## config.mk

```make
export PLATFORM = ihp-sg13g2
export DESIGN_NAME = hazard_scoreboard
export DESIGN_NICKNAME = d
export VERILOG_FILES = /design/src/rtl/hazard_scoreboard.sv
export SDC_FILE = /design/constraint.sdc
export NUM_CORES = 1
export LEC_CHECK = 0
export ABC_AREA = 1
export BUFFER_PORTS_ARGS = -buffer_cell sg13g2_buf_2
export CORE_UTILIZATION = 25
export DETAILED_ROUTE_END_ITERATION = 8
export GPL_TIMING_DRIVEN = 1
export SYNTH_ARGS = -nofsm -noshare
export SYNTH_HDL_FRONTEND = slang
export SYNTH_SLANG_ARGS = --single-unit
```

## constraint.sdc

```tcl
create_clock -name clk -period 1.64 [get_ports clk]
set_clock_uncertainty 0.05 [all_clocks]
set_input_delay 0.328 -clock clk [delete_from_list [all_inputs] [get_ports clk]]
set_output_delay 0.328 -clock clk [all_outputs]
set_load 0.1 [all_outputs]
```

## src/rtl/hazard_scoreboard.sv

```systemverilog
// Hazard unit beside decode: in-flight write scoreboard, operand forwarding
// selects, load-use stalls, redirect flush sequencing and stall counting.
module hazard_scoreboard #(
    parameter int NUM_STAGES   = 3,
    parameter int LOAD_LAT     = 1,
    parameter int FLUSH_CYCLES = 1,
    parameter int REG_W        = 5,
    parameter int SEL_W        = $clog2(NUM_STAGES + 1)
) (
    input  logic             clk,
    input  logic             rst_n,
    input  logic             id_valid,
    input  logic [REG_W-1:0] id_rs1,
    input  logic [REG_W-1:0] id_rs2,
    input  logic             id_rs1_used,
    input  logic             id_rs2_used,
    input  logic [REG_W-1:0] id_rd,
    input  logic             id_reg_wr,
    input  logic             id_is_load,
    input  logic             ex_redirect,
    output logic [SEL_W-1:0] fwd_sel_a,
    output logic [SEL_W-1:0] fwd_sel_b,
    output logic             stall,
    output logic             flush,
    output logic             busy_flush,
    output logic [31:0]      stall_cnt
);

    localparam int CTR_W = (FLUSH_CYCLES > 1) ? $clog2(FLUSH_CYCLES) : 1;
    localparam logic [CTR_W-1:0] CTR_LOAD = CTR_W'(FLUSH_CYCLES - 1);

    typedef struct packed {
        logic             v;
        logic [REG_W-1:0] rd;
        logic             ld;
    } sb_entry_t;

    typedef struct packed {
        logic             hit;
        logic             rdy;
        logic [SEL_W-1:0] sel;
    } match_t;

    typedef enum logic {
        S_RUN,
        S_FLUSH
    } state_e;

    sb_entry_t [NUM_STAGES:1] sb_q, sb_d;
    state_e                   state_q, state_d;
    logic [CTR_W-1:0]         ctr_q, ctr_d;
    logic [31:0]              cnt_q, cnt_d;

    logic   id_live;
    logic   in_run;
    match_t m_a, m_b;

    // Scan oldest to youngest so the youngest matching producer wins.
    function automatic match_t lookup(
        input sb_entry_t [NUM_STAGES:1] sb,
        input logic [REG_W-1:0]         rs,
        input logic                     used,
        input logic                     live
    );
        match_t m;
        m = '0;
        for (int k = NUM_STAGES; k >= 1; k--) begin
            if (sb[k].v && sb[k].rd == rs && rs != '0 && used && live) begin
                m.hit = 1'b1;
                m.sel = SEL_W'(k);
                m.rdy = !sb[k].ld || (k >= 1 + LOAD_LAT);
            end
        end
        return m;
    endfunction

    // FSM: state register
    always_ff @(posedge clk or negedge rst_n) begin
        if (!rst_n) begin
            state_q <= S_RUN;
            ctr_q   <= '0;
        end else begin
            state_q <= state_d;
            ctr_q   <= ctr_d;
        end
    end

    // FSM: next state
    always_comb begin
        state_d = state_q;
        ctr_d   = ctr_q;
        unique case (state_q)
            S_RUN: begin
                if (ex_redirect) begin
                    state_d = S_FLUSH;
                    ctr_d   = CTR_LOAD;
                end
            end
            S_FLUSH: begin
                if (ex_redirect) begin
                    ctr_d = CTR_LOAD;
                end else if (ctr_q == '0) begin
                    state_d = S_RUN;
                end else begin
                    ctr_d = ctr_q - 1'b1;
                end
            end
            default: begin
                state_d = S_RUN;
                ctr_d   = '0;
            end
        endcase
    end

    // FSM: outputs
    always_comb begin
        in_run     = (state_q == S_RUN);
        flush      = ex_redirect | (state_q == S_FLUSH);
        busy_flush = (state_q == S_FLUSH);
    end

    assign id_live = id_valid & in_run;

    always_comb begin
        m_a = lookup(sb_q, id_rs1, id_rs1_used, id_live);
        m_b = lookup(sb_q, id_rs2, id_rs2_used, id_live);
    end

    always_comb begin
        stall = ((m_a.hit & ~m_a.rdy) | (m_b.hit & ~m_b.rdy))
              & in_run & ~ex_redirect;
        fwd_sel_a = '0;
        fwd_sel_b = '0;
        if (!stall && !flush) begin
            if (m_a.hit && m_a.rdy) fwd_sel_a = m_a.sel;
            if (m_b.hit && m_b.rdy) fwd_sel_b = m_b.sel;
        end
    end

    // A stalled or flushed ID slot enters EX as a bubble.
    always_comb begin
        sb_d = '0;
        if (id_valid && id_reg_wr && id_rd != '0 && !stall && !flush) begin
            sb_d[1].v  = 1'b1;
            sb_d[1].rd = id_rd;
            sb_d[1].ld = id_is_load;
        end
        for (int k = 2; k <= NUM_STAGES; k++) begin
            sb_d[k] = sb_q[k-1];
        end
    end

    always_ff @(posedge clk or negedge rst_n) begin
        if (!rst_n) begin
            sb_q <= '0;
        end else begin
            sb_q <= sb_d;
        end
    end

    always_comb begin
        cnt_d = cnt_q;
        if (stall && cnt_q != 32'hFFFF_FFFF) begin
            cnt_d = cnt_q + 32'd1;
        end
    end

    always_ff @(posedge clk or negedge rst_n) begin
        if (!rst_n) begin
            cnt_q <= '0;
        end else begin
            cnt_q <= cnt_d;
        end
    end

    assign stall_cnt = cnt_q;

endmodule

```

; After elaboration in Yosys (flattened, before gate mapping)
; Cells that the tools add are included.
[totals]
ff_bits = 53
latch_bits = 0
ramBits = 0
romBits = 0
output_inout_bits = 39
memories = 0
[op_classes]
add_sub_neg = 2
n_mul = 0
div = 0
order_cmp = 0
eq_ne = 8
shifts = 0
n_mux = 19
n_bitwise = 11
reduce_logical = 38
[ops]
columns = cell, n
row1 = $add 32x1->32 const B, 1
row2 = $logic_and 1x1->1, 32
row3 = $ne 32x32->1 const B, 1
row4 = $eq 5x5->1, 6
row5 = $mux 4, 6
row6 = $reduce_bool 5->1, 3
row7 = $mux 2, 4
row8 = $mux 7, 1
row9 = $mux 1, 6
row10 = $and 1x1->1, 5
row11 = $not 1->1, 4
row12 = $pmux 1 s2, 2
row13 = $logic_not 1->1, 3
row14 = $ne 2x2->1 const B, 1
row15 = $or 1x1->1, 2
row16 = $sub 1x1->1 const B, 1

; Longest topological paths before layout
; Gate-level depths: netlist of the first run.
[depth]
depth_word = 17
depth_mapped = 12
depth_no_buf = 12

; Worst setup path after synthesis of the first run
; No wires, ideal clock.
[synth_path]
kind = reg2out
startpoint = register state_q (netlist: busy_flush)
endpoint = output fwd_sel_a[1]
t_arrival_ns = 2.024
t_required_ns = 1.262
setup_slack_ns = -0.762
stages_incl_launch_ff = 5
n_path_buf = 0
path_cell_list = dfrbpq_1 inv_1 nand2_1 nand2b_1 a221oi_1
[synth_rtl]
columns = element, line
row1 = start: declaration, 50  ; state_e state_q, state_d;
row2 = start signal: assignment, 83  ; state_q <= state_d;
row3 = $or 1x1->1, 118  ; flush = ex_redirect | (state_q == S_FLUSH);
row4 = via flush, 24  ; output logic flush,
row5 = $logic_not 1->1, 134  ; if (!stall && !flush) begin
row6 = $logic_and 1x1->1, 134
row7 = $mux 2, 134
row8 = end: declaration, 21  ; output logic [SEL_W-1:0] fwd_sel_a,
; The timed path passes the listed nets, and every way through them passes these cells.

; Final worst setup path of the first run
[layout_path]
startpoint = register state_q (netlist: busy_flush)
endpoint = output fwd_sel_a[1]
[layout_via]
elab_chain_cells = 14
[layout_rtl]
columns = element, line
row1 = $not 1->1, 117  ; in_run = (state_q == S_RUN);
row2 = $and 1x1->1, 122  ; assign id_live = id_valid & in_run;
row3 = $logic_and 1x1->1, 68  ; if (sb[k].v && sb[k].rd == rs && rs != '0 && used && live) begin
row4 = $mux 4 (3 in a row), 68
row5 = $not 1->1, 130  ; stall = ((m_a.hit & ~m_a.rdy) | (m_b.hit & ~m_b.rdy))
row6 = $and 1x1->1, 130
row7 = $or 1x1->1, 130
row8 = $and 1x1->1 (2 in a row), 131  ; & in_run & ~ex_redirect;
row9 = $logic_not 1->1, 134
row10 = $logic_and 1x1->1, 134
row11 = $mux 2 (*), 134
; Mark *: on every way between the ends. The rest lies on a longest branch, timed or not.

==> metrics, run 1 <==
Post-Place Cells 388; register area share after synthesis a little over half; Mean Syn Cell Area around 17 sq um; vias per std cell ~5.5; final wirelength about 11 mm; Max-Cap Viols 0; Clock transition at path regs approximately 0.050 ns; failing checks setup timing; Initial DRC Count about 110; TritonCTS clock tree done; CORE AREA around 0.019 sq mm; max-fanout violation count 0; Max VDD drop between 3 and 4 mV; final hold vios 0; number of fill cells in the layout around 1200; overall routing resource usage under 10%; wire length per cell between 20 and 30 um; most frequent cells in the layout buf_2 (65), buf_1 (56), inv_1 (46); DIE AREA about 0.03 sq mm; Starting Density about a quarter; LEAKAGE approximately 0.79 uW; YS warnings 1; Worst-Skew Late Latency 0.24 ns; Hold Crit Class in -> reg; Period minus WS final around 1.8 ns; IO Pins between 60 and 70; Finish-stage setup viols 16; Area growth, synth to finish 38.9%; post-route insts no fill 426; Mapped Area between 0.004 and 0.005 sq mm; ANT cells 0; Placer Congestion ~0.5; Required @ worst endpoint approximately 1.3 ns; initial antenna violation count 0; Max Freq approximately 0.55 GHz; height of the die between 150 and 200 um; first-pass GRT wire length 16.6 mm; Total Neg Setup Slack -1.16 ns; #FFs+latches synth between 50 and 60; drt drc 0; Clock Sinks between 50 and 60; critical path type reg -> out; CP startpoint kind register; Post-DRT Antenna Nets 0; RSZ-0062 raised after global routing yes; DRT Pass-1 Iters 4; vias in the first global route approximately 2500; Mapped Cells approximately 280; num tapcells 0; Via Count 2325; Max Fanout on Critical Path 6; CTS Buffer Depth 2; pre-CTS setup slack -0.156 ns; Cell Pwr Density 361 mW/mm^2; nets 444; Slew HR about nine tenths; Final Util between 30% and 40%; largest net degree at the start of global routing 9; max-slew violation count 0; leading cell type in the layout, fill and taps excluded buf_2; IO Port Bufs a little over 60; Worst Tran Pin Value between 0.2 and 0.25 ns; Num CTS Buffers 9; Root Driver buf_4; proportion of layout cells with a drive suffix above 1 approximately 35%; final worst-path cycle share 111%; Power Total 2370 uW; final worst slack -0.180 ns; H-tree depth 3; Post-Syn Nets roughly 300; DPL Wire Length approximately 8.3 mm; outcome finished with violations; # rows 36; Worst setup EP type primary output; GR Overflow Total 0; unique cell type count in the Yosys netlist 27; crit path DAT between 1 and 1.5 ns; die width around 170 um; hold buffers post-CTS 0
-- cell families after synthesis --
family | after synthesis | synth area share (%)
simple gates | 111 | 21.6
xor+xnor | 49 | 15.0
buf+inv | 49 | 5.82
compound gates | 17 | 3.78
flops | 52 | 53.8
-- critical path, stage by stage (launching register included) --
cell      delay (ns)
dfrbpq_2        0.20
inv_4           0.03
nand2_2         0.11
nor3_2          0.09
and4_1          0.17
nand4_1         0.16
a221oi_1        0.21
buf_2           0.14
buf_16          0.09
-- metal layers --
layer   up-vias  wire, um  GRT usage, %
Metal3       39      4590          7.76
Metal5        -         0             0
Metal1     1246         -             -
Metal2     1040      6070          12.8
Metal4        0       163             0
-- state kept, by name (all words and copies together), names as in the netlist --
register,flops
stall_cnt,32
busy_flush,1
sb_q,6
sb_d,13
-- power breakdown --
part	switching [uW]	total, uW	internal (uW)
logic	76.5	126	49.0
clock network	301	532	231
registers	5.00	1710	1710
-- final cells by class --
class	count	area [sq um]	share of cell area [%]
multi-input cells	177	2100	31.9
clock buffers	12	152	2.32
inverters	46	279	4.25
repair buffers	135	1460	22.1
clock inverters	4	21.8	0.331
flip-flops and latches	52	2570	39.0
-- Yosys cell counts, drive strengths merged --
cell    instances  area, sq um
dfrbpq         52         2550
a21oi           5         45.4
nand3          11         99.8
and2            1         9.07
xnor2          36          523
nor4            6         65.3
and3            1         12.7
nor3            9         96.2
a221oi          1         14.5
or4             1         14.5
buf             3         23.6
xor2           13          189
a22oi          11          119
nand2b          3         32.7
nor2b           8         76.2
nor2           17          131
and4            1         14.5
inv            46          252
nand4          19          207
nand2          34          265
-- metrics by stage --
| step | cell area, sq um | hold WS (ns) |
|---|---|---|
| 2_1_floorplan | 4850 | 0.143 |
| 3_3_place_gp | 5990 | 0.147 |
| 3_5_place_dp | 5990 | 0.153 |
| 4_1_cts | 6330 | 0.121 |
| 5_1_grt | 6580 | 0.112 |
| 6_report | 6580 | 0.137 |
-- repair_timing --
item / CTS / global route
resized for setup: 14 / 28
gates cloned: 0 / 0
endpoints found under the setup margin: 5 / 37
setup buffers: 12 / 10
pin swaps: 2 / 22
-- final timing paths --
path	depth (start not counted)	to	start	slack [ns]
min in group asynchronous	1	stall_cnt[23]$_DFFE_PN0P_	rst_n	0.27
setup reg to reg	17	stall_cnt[20]$_DFFE_PN0P_	busy_flush$_DFF_PN0_	-0.08
hold reg to reg	0	sb_q[20]$_DFF_PN0_	sb_d[20]$_DFF_PN0_	0.17
setup / recovery	8	fwd_sel_a[1]	busy_flush$_DFF_PN0_	-0.18
hold / removal	1	busy_flush$_DFF_PN0_	ex_redirect	0.14
max in group asynchronous	3	busy_flush$_DFF_PN0_	rst_n	0.89
No activity file was read; power rests on OpenSTA's default activity.
==> inputs of run 2 (changes only) <==
--- a/config.mk
+++ b/config.mk
@@ -10,6 +10,7 @@
 export CORE_UTILIZATION = 25
 export DETAILED_ROUTE_END_ITERATION = 8
 export GPL_TIMING_DRIVEN = 1
+export PLACE_DENSITY_LB_ADDON = 0.3
 export SYNTH_ARGS = -nofsm -noshare
 export SYNTH_HDL_FRONTEND = slang
 export SYNTH_SLANG_ARGS = --single-unit
==> run 2 against run 1 <==
  * The flow still finishes with violations (setup timing)
  * First-iteration DRC count increased by 2.6%
  * Register-to-register slack improved by 0.11 ns
  * Cell area decreased by 3.0%
  * Die area unchanged
  * Combinational power about the same
  * Hold slack got worse by 0.0025 ns
  * Clock power decreased by 3%
  * Non-clock buffer count decreased by 11
  * Setup slack improved by 0.018 ns
  * Global-route usage decreased by 0.14 points
  * Utilization decreased by 1.0 points
  * Critical path type unchanged
==> metrics, run 2 (synthesized netlist as in run 1, its figures left out) <==
outcome finished with violations; failing checks setup timing; proportion of layout cells with a drive suffix above 1 between 30 and 40%; num tapcells 0; leading cell type in the layout, fill and taps excluded buf_2; IO Port Bufs approximately 60; Post-DRT Antenna Nets 0; Max Fanout on Critical Path 5; crit-path cells inv_4 -> nand2_2 -> nor3_1 -> nand4_1 -> nor4_2 -> nand2_1 -> a22oi_1 -> nor2b_2 -> buf_16; Total Neg Setup Slack -0.553 ns; CTS Buffer Depth 2; max-fanout violation count 0; CP startpoint kind register; DIE AREA 0.0298 sq mm; Crit path buffers/inverters 2; Slew HR between 90 and 100%; Metal3 wire length 4.66 mm; final worst-path cycle share 110%; final worst slack -0.162 ns; Finished Cell Area between 0.006 and 0.007 sq mm; H-tree depth 3; first-pass GRT wire length ~16 mm; overall routing resource usage ~5%; Via Count 2279; uppermost layer routed Metal4; Hold Crit Class in -> reg; Max Freq around 0.56 GHz; worst r2r src busy_flush$_DFF_PN0_; TritonCTS clock tree done; crit path DAT around 1.4 ns; Finish-stage setup viols 5; # rows 36; drt drc 0; height of the die approximately 170 um; LEAKAGE slightly below 0.8 uW; Worst Tran Pin Value between 0.2 and 0.25 ns; vias per std cell about 5.5; IO Pins between 60 and 70; Setup crit start busy_flush$_DFF_PN0_; die width roughly 170 um; Worst setup EP type primary output; initial antenna violation count 0; Max-Cap Viols 0; Worst-Skew Late Latency around 0.23 ns; WL Metal4 between 200 and 250 um; final wirelength roughly 10 mm; wire length per cell between 20 and 30 um; Clock Sinks 52; max FFs per register 32; Required @ worst endpoint around 1.3 ns; Final Util 34.2%; Max stage delay on crit path approximately 0.20 ns; Placer Congestion 0.498; wl on Metal2 about 5.6 mm; critical path type reg -> out; Period minus WS final approximately 1.8 ns; CORE AREA between 0.015 and 0.02 sq mm; Num CTS Buffers 9; Max VDD drop 2.63 mV; Slowest-stage cell, CP dfrbpq_2; RSZ-0062 raised after global routing yes; most frequent cells in the layout buf_2 (61), buf_1 (53), inv_1 (46); Starting Density 25.4%; hold buffers post-CTS 0; DRT Pass-1 Iters 4; vias in the first global route between 2000 and 2500; Post-DP Area 0.00598 sq mm; Initial DRC Count between 100 and 150; max-slew violation count 0; GR Overflow Total 0; DPL Wire Length 8.23 mm; Worst Hold Slack 0.134 ns; largest net degree at the start of global routing 9; Hold Startpoint ex_redirect; Crit path max-delay family simple AND/OR/NAND/NOR gates; nets around 430; Cell Pwr Density roughly 370 mW/mm^2; ANT cells 0; Root Driver buf_4; final hold vios 0; Area growth, synth to finish 34.8%; Clock transition at path regs approximately 0.050 ns
[run 2: cell types whose count changed in the layout (fill, tap and decap cells not counted), sizes merged]
cell / previous run / this run
buf: 147 / 136
[run 2: final timing paths]
check	slack, ns	depth (start not counted)	endpoint
worst max-delay path	-0.16	9	fwd_sel_b[1]
worst min-delay path	0.13	1	busy_flush$_DFF_PN0_
worst max register to register	0.03	15	stall_cnt[17]$_DFFE_PN0P_
worst min register to register	0.16	0	sb_q[20]$_DFF_PN0_
max in group asynchronous	0.87	3	stall_cnt[26]$_DFFE_PN0P_
min in group asynchronous	0.45	2	stall_cnt[18]$_DFFE_PN0P_
[run 2: layout make-up]
type	count	area, sq um
fillers	1250	12300
flip-flops and latches	52	2570
multi-input cells	177	2080
repair buffers	124	1290
inverters	46	279
clock buffers	12	152
clock inverters	4	21.8
[run 2: metal layers]
| layer | track usage, % | vias to the layer above |
|---|---|---|
| Metal1 | - | 1226 |
| Metal2 | 12.1 | 1023 |
| Metal3 | 7.81 | 30 |
| Metal4 | 0 | 0 |
| Metal5 | 0 | - |
[run 2: stage by stage]
step / cells / worst slack [ns] / total power (uW)
final: 415 / -0.162 / 2360
after global routing: 415 / -0.258 / 2440
after CTS: 410 / -0.154 / 2380
after detailed placement: 388 / -0.188 / 1860
after global placement: 388 / -0.177 / 1860
after floorplan: 278 / -0.554 / 1790
[run 2: report_power, final]
| part | total, uW | switching, uW | internal [uW] |
|---|---|---|---|
| registers | 1720 | 5.17 | 1710 |
| clock network | 516 | 285 | 230 |
| logic | 128 | 76.3 | 52.1 |
| total | 2360 | 366 | 1990 |
[run 2: what timing repair did]
item,in CTS,in global routing
gates resized for setup,13,12
setup endpoints to repair,5,42
setup buffers,6,5
pin swaps,0,9
[run 2: worst reg2reg max path: cells and delay by family, from the launching register on]
kind	cells	stage delay (ns)
XOR/XNOR	1	0.12
buffers and inverters	5	0.41
flip-flops	1	0.20
AND/OR/NAND/NOR	9	0.71
==> inputs of run 3 (changes only) <==
--- a/config.mk
+++ b/config.mk
@@ -7,6 +7,7 @@
 export LEC_CHECK = 0
 export ABC_AREA = 1
 export BUFFER_PORTS_ARGS = -buffer_cell sg13g2_buf_2
+export CORE_MARGIN = 35
 export CORE_UTILIZATION = 25
 export DETAILED_ROUTE_END_ITERATION = 8
 export GPL_TIMING_DRIVEN = 1
==> run 3 against run 2 <==
  * The flow still finishes with violations (setup timing)
  * Global-route usage shrank 1.2 points
  * Register-to-register slack worse by 0.06 ns
  * Sequential cell count unchanged
  * Utilization up 2.4 points
  * Clock power decreased by 2%
  * First-iteration DRC count fell by 36%
  * Largest cell class unchanged
  * Highest routed layer unchanged
  * Non-clock buffer count up 10
  * Final cell count increased by 2.2%
  * Combinational power grew 5%
  * Die area up 45%
  * Setup slack improved by 0.038 ns
  * Count of clock-buffer cells in the layout decreased by 1
==> metrics, run 3 (synthesized netlist as in run 1, its figures left out) <==
Worst Tran Pin Value 0.242 ns; critical path type reg -> out; Slew HR roughly nine tenths; Placer Congestion between 0.5 and 0.6; DRT Pass-1 Iters 4; Clock Sinks 52; Root Driver buf_4; area of the multi-input gates between 0.002 and 0.0025 sq mm; Worst-Skew Late Latency between 0.2 and 0.25 ns; DPL Wire Length 9.45 mm; final hold vios 0; hold buffers post-CTS 0; Hold Crit Class in -> reg; Finish-stage setup viols 9; Metal3 wire length 4.90 mm; Post-DRT Antenna Nets 0; Cell Pwr Density 355 mW/mm^2; failing checks setup timing; outcome finished with violations; RSZ-0062 raised after global routing yes; max FFs per register 32; Max VDD drop 4.56 mV; most frequent cells in the layout buf_2 (65), buf_1 (51), inv_1 (43); Required @ worst endpoint about 1.3 ns; Slowest-stage cell, CP or4_1; overall routing resource usage approximately 3.6%; height of the die between 200 and 250 um; post-route insts no fill 424; Starting Density a little over a quarter; Worst Hold Slack 0.137 ns; wire length per cell 27.2 um; IO Pins slightly above 60; GR Overflow Total 0; leading cell type in the layout, fill and taps excluded buf_2; r2r setup slk -0.03 ns; Period minus WS final between 1.5 and 2 ns; largest net degree at the start of global routing 9; Area growth, synth to finish 40.4%; IO Port Bufs slightly above 60; Max Fanout on Critical Path 6; CTS Buffer Depth 2; die width roughly 210 um; WL Metal4 a little under 40 um; Power Total 2360 uW; CORE AREA between 0.015 and 0.02 sq mm; wl on Metal2 approximately 6.6 mm; pre-CTS setup slack -0.214 ns; num tapcells 0; Max Freq between 0.5 and 0.6 GHz; nets approximately 440; crit path DAT roughly 1.4 ns; Hold Path Depth 1; vias per std cell roughly 5.4; Max-Cap Viols 0; first-pass GRT wire length 17.2 mm; Post-Place Cells a little under 400; initial antenna violation count 0; ANT cells 0; final worst-path cycle share 108%; max-slew violation count 0; number of fill cells in the layout around 1200; drt drc 0; TritonCTS clock tree done; vias in the first global route ~2400; Clock transition at path regs roughly 0.05 ns; final worst slack -0.124 ns; Initial DRC Count 75; Worst setup EP type primary output; sequential cell area between 0.002 and 0.003 sq mm; CP startpoint kind register; # rows 35; Max stage delay on crit path between 0.2 and 0.25 ns; H-tree depth 3; Final Util a little over a third; R2R cell count 17; crit-path cells inv_4 -> nand2_2 -> nor3_2 -> nand4_1 -> or4_1 -> a22oi_1 -> nor2b_2 -> buf_16; proportion of layout cells with a drive suffix above 1 a little under two fifths; Via Count 2269; Num CTS Buffers 9; max-fanout violation count 0; LEAKAGE about 0.75 uW; final wirelength 11.5 mm; DIE AREA ~0.043 sq mm
[run 3: cell count changes in the layout (fill, tap and decap cells not counted), moves of 3 or more]
| cell | previous run | this run |
|---|---|---|
| buf_2 | 61 | 65 |
| buf_8 | 3 | 8 |
| nand2_2 | 12 | 15 |
| nor2_1 | 10 | 6 |
| nand2_1 | 22 | 19 |
| nor2_2 | 7 | 11 |
| inv_2 | 0 | 3 |
| inv_1 | 46 | 43 |
[run 3: repair_timing]
| item | in CTS | in global routing |
|---|---|---|
| setup buffers | 6 | 21 |
| pin swaps | 2 | 30 |
| resized for setup | 8 | 47 |
| setup endpoints to repair | 5 | 41 |
[run 3: routing by layer]
metal	global-route usage (%)	part of all wire, %	up-vias
Metal3	5.82	42	10
Metal1	-	-	1243
Metal4	0	0.34	0
Metal5	0	0	-
Metal2	9.03	57	1016
[run 3: worst paths after layout]
check	start	endpoint
setup / recovery	busy_flush$_DFF_PN0_	fwd_sel_b[1]
hold / removal	ex_redirect	busy_flush$_DFF_PN0_
setup reg to reg	busy_flush$_DFF_PN0_	stall_cnt[8]$_DFFE_PN0P_
hold reg to reg	sb_d[20]$_DFF_PN0_	sb_q[20]$_DFF_PN0_
max in group asynchronous	rst_n	stall_cnt[5]$_DFFE_PN0P_
min in group asynchronous	rst_n	busy_flush$_DFF_PN0_
[run 3: stage by stage]
step	cell area [sq um]	setup TNS (ns)
2_1_floorplan	4850	-0.693
3_5_place_dp	6050	-4.94
5_1_grt	6650	-3.71
6_report	6650	-0.546
4_1_cts	6300	-1.03
3_3_place_gp	6050	-4.27
[run 3: area by class of cell]
class / instances / share of cell area [%]
repair buffers: 134 / 22.9
inverters: 46 / 4.39
clock inverters: 4 / 0.327
flip-flops and latches: 52 / 38.7
clock buffers: 11 / 2.18
multi-input cells: 177 / 31.5
[run 3: report_power, final]
part | switching [uW] | internal [uW]
combinational | 78.6 | 56.2
sequential | 4.90 | 1710
clock | 283 | 224
total | 367 | 1990
[run 3: critical path: cells and delay by family (launching register included)]
| kind | cells | cell delay (ns) |
|---|---|---|
| AND/OR/NAND/NOR | 5 | 0.73 |
| flip-flops | 1 | 0.20 |
| buffers and inverters | 2 | 0.14 |
| AO/OA/AOI/OAI | 1 | 0.09 |
